$ cat src/rtl/counter_nb_fsm.sv
// ----------------------------------------------------------------------------
// counter_nb_fsm
//
// Run/done sequence counter. A start request latches a count length N, a
// direction and an auto-repeat flag, then walks o_cnt through N valid cycles
// (0..N-1 up, or N-1..0 down). Pause holds the count, abort drops straight
// back to IDLE, and repeat reloads the start value at the terminal count with
// no gap cycle. Without repeat, a single-cycle DONE follows the last value.
//
// Ports
//   clk          in   system clock, rising edge
//   reset_n      in   synchronous active-low reset
//   i_run        in   start request, honoured only in IDLE with i_num_cnt != 0
//   i_num_cnt    in   count length N, latched on start
//   i_dir        in   0 = count up, 1 = count down, latched on start
//   i_repeat     in   auto-reload at terminal, latched on start
//   i_pause      in   hold o_cnt while running
//   i_abort      in   leave RUN without o_done
//   o_idle       out  state is IDLE
//   o_running    out  state is RUN
//   o_done       out  one-cycle pulse after the final valid count
//   o_cnt        out  current count, 0 outside RUN
//   o_cnt_valid  out  o_cnt is consumed this cycle (RUN and not paused)
//   o_cnt_tc     out  valid cycle carrying the terminal value
// ----------------------------------------------------------------------------
module counter_nb_fsm #(
    parameter int unsigned CNT_WIDTH = 8
) (
    input  logic                 clk,
    input  logic                 reset_n,
    input  logic                 i_run,
    input  logic [CNT_WIDTH-1:0] i_num_cnt,
    input  logic                 i_dir,
    input  logic                 i_repeat,
    input  logic                 i_pause,
    input  logic                 i_abort,
    output logic                 o_idle,
    output logic                 o_running,
    output logic                 o_done,
    output logic [CNT_WIDTH-1:0] o_cnt,
    output logic                 o_cnt_valid,
    output logic                 o_cnt_tc
);

    localparam logic [1:0] ST_IDLE = 2'd0;
    localparam logic [1:0] ST_RUN  = 2'd1;
    localparam logic [1:0] ST_DONE = 2'd2;

    logic [1:0]           r_state;
    logic [CNT_WIDTH-1:0] r_cnt;
    logic [CNT_WIDTH-1:0] r_num;
    logic                 r_dir;
    logic                 r_repeat;

    logic [1:0]           w_state_d;
    logic [CNT_WIDTH-1:0] w_cnt_d;
    logic [CNT_WIDTH-1:0] w_num_d;
    logic                 w_dir_d;
    logic                 w_repeat_d;
    logic                 w_term;
    logic [CNT_WIDTH-1:0] w_reload;

    // Terminal value depends on the latched direction: N-1 going up, 0 going down.
    assign w_term   = r_dir ? (r_cnt == '0) : (r_cnt == (r_num - 1'b1));
    // Start value used when auto-repeat wraps around.
    assign w_reload = r_dir ? (r_num - 1'b1) : '0;

    always_comb begin
        w_state_d  = r_state;
        w_cnt_d    = r_cnt;
        w_num_d    = r_num;
        w_dir_d    = r_dir;
        w_repeat_d = r_repeat;
        case (r_state)
            ST_IDLE: begin
                if (i_run && (i_num_cnt != '0)) begin
                    w_state_d  = ST_RUN;
                    w_num_d    = i_num_cnt;
                    w_dir_d    = i_dir;
                    w_repeat_d = i_repeat;
                    w_cnt_d    = i_dir ? (i_num_cnt - 1'b1) : '0;
                end
            end
            ST_RUN: begin
                if (i_abort) begin
                    w_state_d = ST_IDLE;
                    w_cnt_d   = '0;
                end else if (i_pause) begin
                    w_cnt_d = r_cnt;
                end else if (!w_term) begin
                    w_cnt_d = r_dir ? (r_cnt - 1'b1) : (r_cnt + 1'b1);
                end else if (r_repeat) begin
                    w_cnt_d = w_reload;
                end else begin
                    w_state_d = ST_DONE;
                    w_cnt_d   = '0;
                end
            end
            ST_DONE: begin
                w_state_d = ST_IDLE;
                w_cnt_d   = '0;
            end
            default: begin
                w_state_d = ST_IDLE;
                w_cnt_d   = '0;
            end
        endcase
    end

    always_ff @(posedge clk) begin
        if (!reset_n) begin
            r_state  <= ST_IDLE;
            r_cnt    <= '0;
            r_num    <= '0;
            r_dir    <= 1'b0;
            r_repeat <= 1'b0;
        end else begin
            r_state  <= w_state_d;
            r_cnt    <= w_cnt_d;
            r_num    <= w_num_d;
            r_dir    <= w_dir_d;
            r_repeat <= w_repeat_d;
        end
    end

    assign o_idle      = (r_state == ST_IDLE);
    assign o_running   = (r_state == ST_RUN);
    assign o_done      = (r_state == ST_DONE);
    assign o_cnt       = r_cnt;
    assign o_cnt_valid = o_running && !i_pause;
    assign o_cnt_tc    = o_cnt_valid && w_term;

endmodule

$ cat config.mk
export PLATFORM = ihp-sg13g2
export DESIGN_NAME = counter_nb_fsm
export DESIGN_NICKNAME = d
export VERILOG_FILES = /design/src/rtl/counter_nb_fsm.sv
export SDC_FILE = /design/constraint.sdc
export NUM_CORES = 1
export LEC_CHECK = 0
export CORE_MARGIN = 20
export CORE_UTILIZATION = 57
export DETAILED_ROUTE_END_ITERATION = 12
export DONT_BUFFER_PORTS = 1
export GPL_ROUTABILITY_DRIVEN = 0
export GPL_TIMING_DRIVEN = 0
export PLACE_DENSITY = 0.74
export SYNTH_ARGS = -nofsm -noshare
export SYNTH_HDL_FRONTEND = slang
export SYNTH_SLANG_ARGS = --single-unit
$ cat constraint.sdc
create_clock -name clk -period 2.25 [get_ports clk]
set_clock_uncertainty 0.15 [all_clocks]
set_input_delay 0.45 -clock clk [delete_from_list [all_inputs] [get_ports clk]]
set_output_delay 0.45 -clock clk [all_outputs]
set_load 0.02 [all_outputs]
==> results.sh, run 1 <==
export IMPL_status="finished, final reports clean"
export IMPL_syn_area_sq_mm=0.003248
export IMPL_avgSynthCellArea_sq_um=14.12
export IMPL_rrSetupSlack_ps=220
export IMPL_cp_required_ps=1650
export IMPL_drv_slew=0
export IMPL_cts_max_path_buffers=2
export IMPL_crit_path_start_kind="register"
export IMPL_cp_slowest_cell="dfrbpq_2"
export IMPL_min_path_cells=1
export IMPL_clk_latency_ps=190
export IMPL_yosys_top_cells_area="dfrbpq_1 (30%), mux2_1 (11%), xnor2_1 (5.4%)"
export IMPL_root_buffer="buf_4"
export IMPL_regArea_sq_um=983.4
export IMPL_drv_fanout=0
export IMPL_min_to="r_state[1]"
export IMPL_cts_tree="built"
export IMPL_reg2reg_to="o_cnt[3]"
export IMPL_hold_worst_slack_ps=178.2
export IMPL_ant_nets=0
export IMPL_area_delta_synth_final_pct=15.75
export IMPL_synthMuxAreaShare_pct=11.17
export IMPL_grt_pass1_wl_microns=10860
export IMPL_syn_instance_count=230
export IMPL_fp_dieW_microns=115.5
export IMPL_post_drt_via_cell_ratio=6.084
export IMPL_num_vias=1740
export IMPL_io_buffers=0
export IMPL_cap_violations=0
export IMPL_synth_comb_area_leader="simple AND/OR/NAND/NOR gates"
export IMPL_coreArea_sq_mm=0.005378
export IMPL_worstPathCellList="buf_8 -> buf_8 -> or4_1 -> nor2_2 -> nand3_1 -> a221oi_1 -> buf_2 -> a21oi_2 -> buf_8 -> nor2b_2"
export IMPL_power_density_mw_per_mm2=250.8
export IMPL_rr_startpoint="r_num[0]"
export IMPL_antenna_found_initial=0
export IMPL_drt_iter0_markers=68
export IMPL_crit_buf_inv=4
export IMPL_grt_max_degree=10
export IMPL_cpPeakStageDelay_ps=190
export IMPL_rr_worst_depth=17
export IMPL_grt_use_total_pct=7.200
export IMPL_fmax_mhz=465.3
export IMPL_drt_wirelength_per_cell_microns=23.98
export IMPL_synth_compound_area_share_pct=15.14
export IMPL_synth_seq_cells=20
export IMPL_die_h_microns=115.5
export IMPL_yosysUniqueCellTypes=33
export IMPL_io_pins=28
export IMPL_cts_made_buffers=5
export IMPL_cts_sinks=20
export IMPL_leakagePower_nw=119.6
export IMPL_diodes=0
export IMPL_multi_input_area_sq_mm=0.002119
export IMPL_layout_drive_gt1_share_pct=10.14
export IMPL_fp_dieArea_sq_mm=0.01334
export IMPL_fin_crit_sh_pct=95.52
export IMPL_fin_setup_tns_ps=0
export IMPL_power_uw=943.0
export IMPL_yosysTopAreaCellShare_pct=30.17
export IMPL_yosysWarnings=1
export IMPL_start_util_pct=60.39
export IMPL_irDropWorstVdd_mv=3.302
export IMPL_taps=0
export IMPL_finalSetupViolations=0
export IMPL_worstPathArrival_ps=1550
export IMPL_yosysSeqAreaShare_pct=30.17
export IMPL_synth_xor_area_share_pct=8.939
export IMPL_drtPass1Iterations=4
export IMPL_synthSimpleGateAreaFrac_pct=29.55
export IMPL_cts_htree_levels=2
export IMPL_hold_class="input pin to register"
export IMPL_synth_ff_type="dfrbpq_1"
export IMPL_clk_pin_slew_ps=40
export IMPL_maxSlewHeadroom_pct=83.78
export IMPL_final_cell_mix="buf_1 (36), mux2_1 (20), tiehi (20), o21ai_1 (19), dfrbpq_1 (18)"
export IMPL_min_period_ps=2149
export IMPL_cp_end_kind="primary output"
export IMPL_rows=19
export IMPL_worstPathMaxFanout=8
export IMPL_first_global_vias=1694
export IMPL_overflow=0
export IMPL_crit_top_cell="buf_8"
export IMPL_worst_pin_slew_ps=406.8
export IMPL_yosysTopAreaCell="dfrbpq_1"
export IMPL_final_common_cell="buf_1"
export IMPL_worstHoldStart="i_pause"
export IMPL_finalNetCount=303
export IMPL_crit_family="simple AND/OR/NAND/NOR gates"
export IMPL_hold_viol=0
export IMPL_hpwl_microns=5339
export IMPL_totalWireLength_microns=6857
export IMPL_fill_cells=276
export IMPL_path_class="register to primary output"
export IMPL_remaining_drc_errors=0
## per-layer routing
metal	GRT usage (%)	wire, microns	vias up
Metal2	18.70	3669	785
Metal4	0	285	0
Metal3	11.08	2903	46
Metal1	-	-	909
Metal5	0	0	-
## kinds of logic (layout without fill, tap and decap cells)
kind of cell	Yosys count	after routing
DFF	20	20
AOI/OAI and AO/OA	47	47
muxes	20	20
and+or+nand+nor	103	103
buffers and inverters	19	56
other	1	20
xor gates and xnor gates	20	20
## synth_stat cells, types with 9 or more instances
library cell and count:
dfrbpq_1 20, mux2_1 20, o21ai_1 19, and2_1 15, nand2_1 15, a21oi_1 13
nor2_1 13, xnor2_1 12, nand2b_1 10, nor3_1 10, nor2b_1 9
## per-stage QoR
stage / utilization, % / cell area [sq um] / setup WS [ps] / std cells
after floorplan: - / 3386 / 414.1 / 249
final: 69.91 / 3759 / 100.7 / 286
after CTS: 67.71 / 3642 / 4.681 / 276
after global routing: 69.91 / 3759 / -16.88 / 286
after detailed placement: 64.57 / 3473 / -61.18 / 261
after global placement: 62.96 / 3386 / 222.9 / 249
## worst reg2reg max path: cells and delay by family, from the launching register on
kind            cells  stage delay [ps]
simple gates        4              430
compound gates      2              260
flops               1              190
buf+inv            10              730
mux                 1              130
## registers in the layout, indices dropped and copies added (netlist names)
register / flops
o_cnt: 8
r_num: 8
r_dir: 1
r_repeat: 1
r_state: 2
## layout make-up
type                       instances  share of cell area, %
inverter                           6                 0.8687
clock buffer                       5                  1.931
timing repair buffer              33                  7.915
tie                               20                  3.861
multi-input combinational        190                  56.37
buffer                            12                  2.896
sequential                        20                  26.16
## repair_timing
action / CTS / global route
hold buffers: 0 / 0
endpoints found under the setup margin: 1 / 2
gates resized for setup: 5 / 11
setup buffers: 10 / 13
pin swaps: 2 / 5
## power breakdown
| part | switching [mW] | internal (mW) | total [mW] |
|---|---|---|---|
| combinational | 0.122 | 0.119 | 0.241 |
| clock | 0.0769 | 0.0816 | 0.159 |
| sequential | 0.0313 | 0.513 | 0.544 |
## worst max path at each step
stage / startpoint / slack [ps] / endpoint / depth (start not counted)
finish: r_num[0] / 100 / o_cnt_tc / 10
global route: r_num[0] / -20 / o_cnt_tc / 10
CTS: r_num[1] / 5 / o_cnt_tc / 9
detailed placement: o_cnt[2] / -60 / o_cnt_tc / 9
global placement: r_num[3] / 220 / o_cnt_tc / 6
floorplan: r_num[0] / 410 / o_cnt_tc / 7
No activity file was read; power rests on OpenSTA's default activity.
==> inputs of run 2 (changes only) <==
--- a/config.mk
+++ b/config.mk
@@ -7,6 +7,7 @@
 export LEC_CHECK = 0
 export CORE_MARGIN = 20
 export CORE_UTILIZATION = 57
+export CTS_BUF_LIST = sg13g2_buf_8
 export DETAILED_ROUTE_END_ITERATION = 12
 export DONT_BUFFER_PORTS = 1
 export GPL_ROUTABILITY_DRIVEN = 0
==> results.sh, run 2 (synthesis gave the netlist of run 1 again) <==
export IMPL_wl_metal3_microns=2890
export IMPL_drv_fanout=0
export IMPL_fmax_mhz=469.3
export IMPL_drt_iter0_markers=72
export IMPL_ant_nets=0
export IMPL_crit_path_start_kind="register"
export IMPL_cts_sinks=20
export IMPL_drtPass1Iterations=4
export IMPL_num_vias=1690
export IMPL_final_area_sq_mm=0.003725
export IMPL_final_cell_mix="buf_1 (29), mux2_1 (20), tiehi (20), o21ai_1 (19), dfrbpq_1 (19)"
export IMPL_power_switching_uw=239.3
export IMPL_worst_pin_slew_ps=411.5
export IMPL_leakagePower_nw=121.0
export IMPL_p_int_uw=788.2
export IMPL_io_buffers=0
export IMPL_power_density_mw_per_mm2=275.9
export IMPL_start_util_pct=60.39
export IMPL_root_buffer="buf_8"
export IMPL_layout_drive_gt1_share_pct=10.04
export IMPL_hold_class="register to register"
export IMPL_first_global_vias=1717
export IMPL_coreArea_sq_mm=0.005378
export IMPL_reg2reg_to="o_cnt[3]"
export IMPL_post_place_ws_ps=-61.18
export IMPL_io_pins=28
export IMPL_clk_pin_slew_ps=30
export IMPL_finalWorstSetupSlack_ps=119.3
export IMPL_wl_metal4_microns=220
export IMPL_fp_dieW_microns=115.5
export IMPL_cts_tree="built"
export IMPL_area_delta_synth_final_pct=14.69
export IMPL_hold_viol=0
export IMPL_diodes=0
export IMPL_min_path_cells=1
export IMPL_swShare_pct=23.29
export IMPL_cts_htree_levels=2
export IMPL_cts_max_path_buffers=2
export IMPL_grt_pass1_wl_microns=11000
export IMPL_grt_max_degree=10
export IMPL_p_comb_share_pct=22.4
export IMPL_worstPathMaxFanout=8
export IMPL_clk_latency_ps=140
export IMPL_fill_cells=282
export IMPL_cap_violations=0
export IMPL_p_seq_share_pct=53.0
export IMPL_path_class="register to primary output"
export IMPL_min_period_ps=2131
export IMPL_die_h_microns=115.5
export IMPL_rrSetupSlack_ps=160
export IMPL_worstHoldStart="r_repeat"
export IMPL_min_to="r_state[1]"
export IMPL_clkPwrFrac_pct=24.6
export IMPL_fp_dieArea_sq_mm=0.01334
export IMPL_overflow=0
export IMPL_grt_use_total_pct=7.313
export IMPL_maxSlewHeadroom_pct=83.59
export IMPL_fin_crit_sh_pct=94.70
export IMPL_finalNetCount=296
export IMPL_rr_worst_depth=17
export IMPL_placed_cells=261
export IMPL_placed_area_sq_mm=0.003473
export IMPL_cp_end_kind="primary output"
export IMPL_irDropWorstVdd_mv=3.013
export IMPL_final_cell_count_no_fill=279
export IMPL_drv_slew=0
export IMPL_antenna_found_initial=0
export IMPL_rr_startpoint="r_num[1]"
export IMPL_cp_required_ps=1650
export IMPL_post_drt_via_cell_ratio=6.057
export IMPL_taps=0
export IMPL_worstPathArrival_ps=1530
export IMPL_finalSetupViolations=0
export IMPL_remaining_drc_errors=0
export IMPL_final_common_cell="buf_1"
export IMPL_status="finished, final reports clean"
export IMPL_drt_wirelength_per_cell_microns=24.48
export IMPL_cts_made_buffers=5
export IMPL_rows=19
export IMPL_totalWireLength_microns=6829
export IMPL_metal2_length_microns=3718
export IMPL_hpwl_microns=5339
==> run 2: cell count changes in the layout (fill, tap and decap cells not counted) <==
| cell | previous run | this run |
|---|---|---|
| buf_1 | 36 | 29 |
| buf_4 | 6 | 4 |
| buf_8 | 4 | 6 |
| dfrbpq_1 | 18 | 19 |
| dfrbpq_2 | 2 | 1 |
==> run 2: final cells by class <==
| class | instances | area, sq um | share of cell area, % |
|---|---|---|---|
| Multi-Input combinational cell | 190 | 2119 | 56.89 |
| Clock buffer | 5 | 117.9 | 3.166 |
| Buffer | 13 | 123.4 | 3.312 |
| Timing Repair Buffer | 25 | 205.0 | 5.504 |
| Tie cell | 20 | 145.2 | 3.897 |
| Sequential cell | 20 | 981.6 | 26.35 |
| Inverter | 6 | 32.66 | 0.8768 |
==> run 2: repair_timing <==
action                                  in CTS  in global routing
endpoints found under the setup margin       1                  2
pin swaps                                    1                  5
gates cloned                                 0                  0
setup buffers                                9                  5
gates resized for setup                      4                  6
hold buffers                                 0                  0
endpoints found under the hold margin        0                  0
==> run 2: worst max path at each step <==
stage,startpoint,to,cells past startpoint
2_1_floorplan,r_num[0],o_cnt_tc,7
3_3_place_gp,r_num[3],o_cnt_tc,6
3_5_place_dp,o_cnt[2],o_cnt_tc,9
4_1_cts,r_num[0],o_cnt_tc,9
5_1_grt,r_num[1],o_cnt_tc,10
6_report,o_cnt[1],o_cnt_tc,9
==> run 2: per-layer routing <==
metal	vias up	part of all wire [%]	global-route usage, %
Metal1	898	-	-
Metal2	757	54	19.05
Metal3	35	42	11.21
Metal4	0	3.2	0
Metal5	-	0	0
==> run 2: power groups by stage <==
stage	registers (mW)	clock network [mW]	logic (mW)
after floorplan	0.540	0	0.170
after global placement	0.548	0	0.199
after detailed placement	0.549	0	0.208
after CTS	0.545	0.259	0.219
after global routing	0.548	0.276	0.254
final	0.545	0.253	0.230
==> run 2: critical path: stages, from the launching register on <==
cell	delay [ps]
dfrbpq_1	220
buf_2	100
buf_1	150
nor4_2	250
nand3_1	170
or2_1	170
inv_1	50
a21oi_2	50
buf_4	120
nor2b_2	110
==> run 2: per-stage QoR <==
| step | setup TNS [ps] | util, % | power, mW | hold WS, ps |
|---|---|---|---|---|
| 4_1_cts | 0 | 68.39 | 1.023 | 189.7 |
| 5_1_grt | -13.65 | 69.26 | 1.079 | 214.7 |
| 6_report | 0 | 69.26 | 1.028 | 178.3 |
| 2_1_floorplan | 0 | - | 0.7097 | 127.0 |
| 3_5_place_dp | -61.18 | 64.57 | 0.7569 | 181.2 |
| 3_3_place_gp | 0 | 62.96 | 0.7471 | 173.3 |
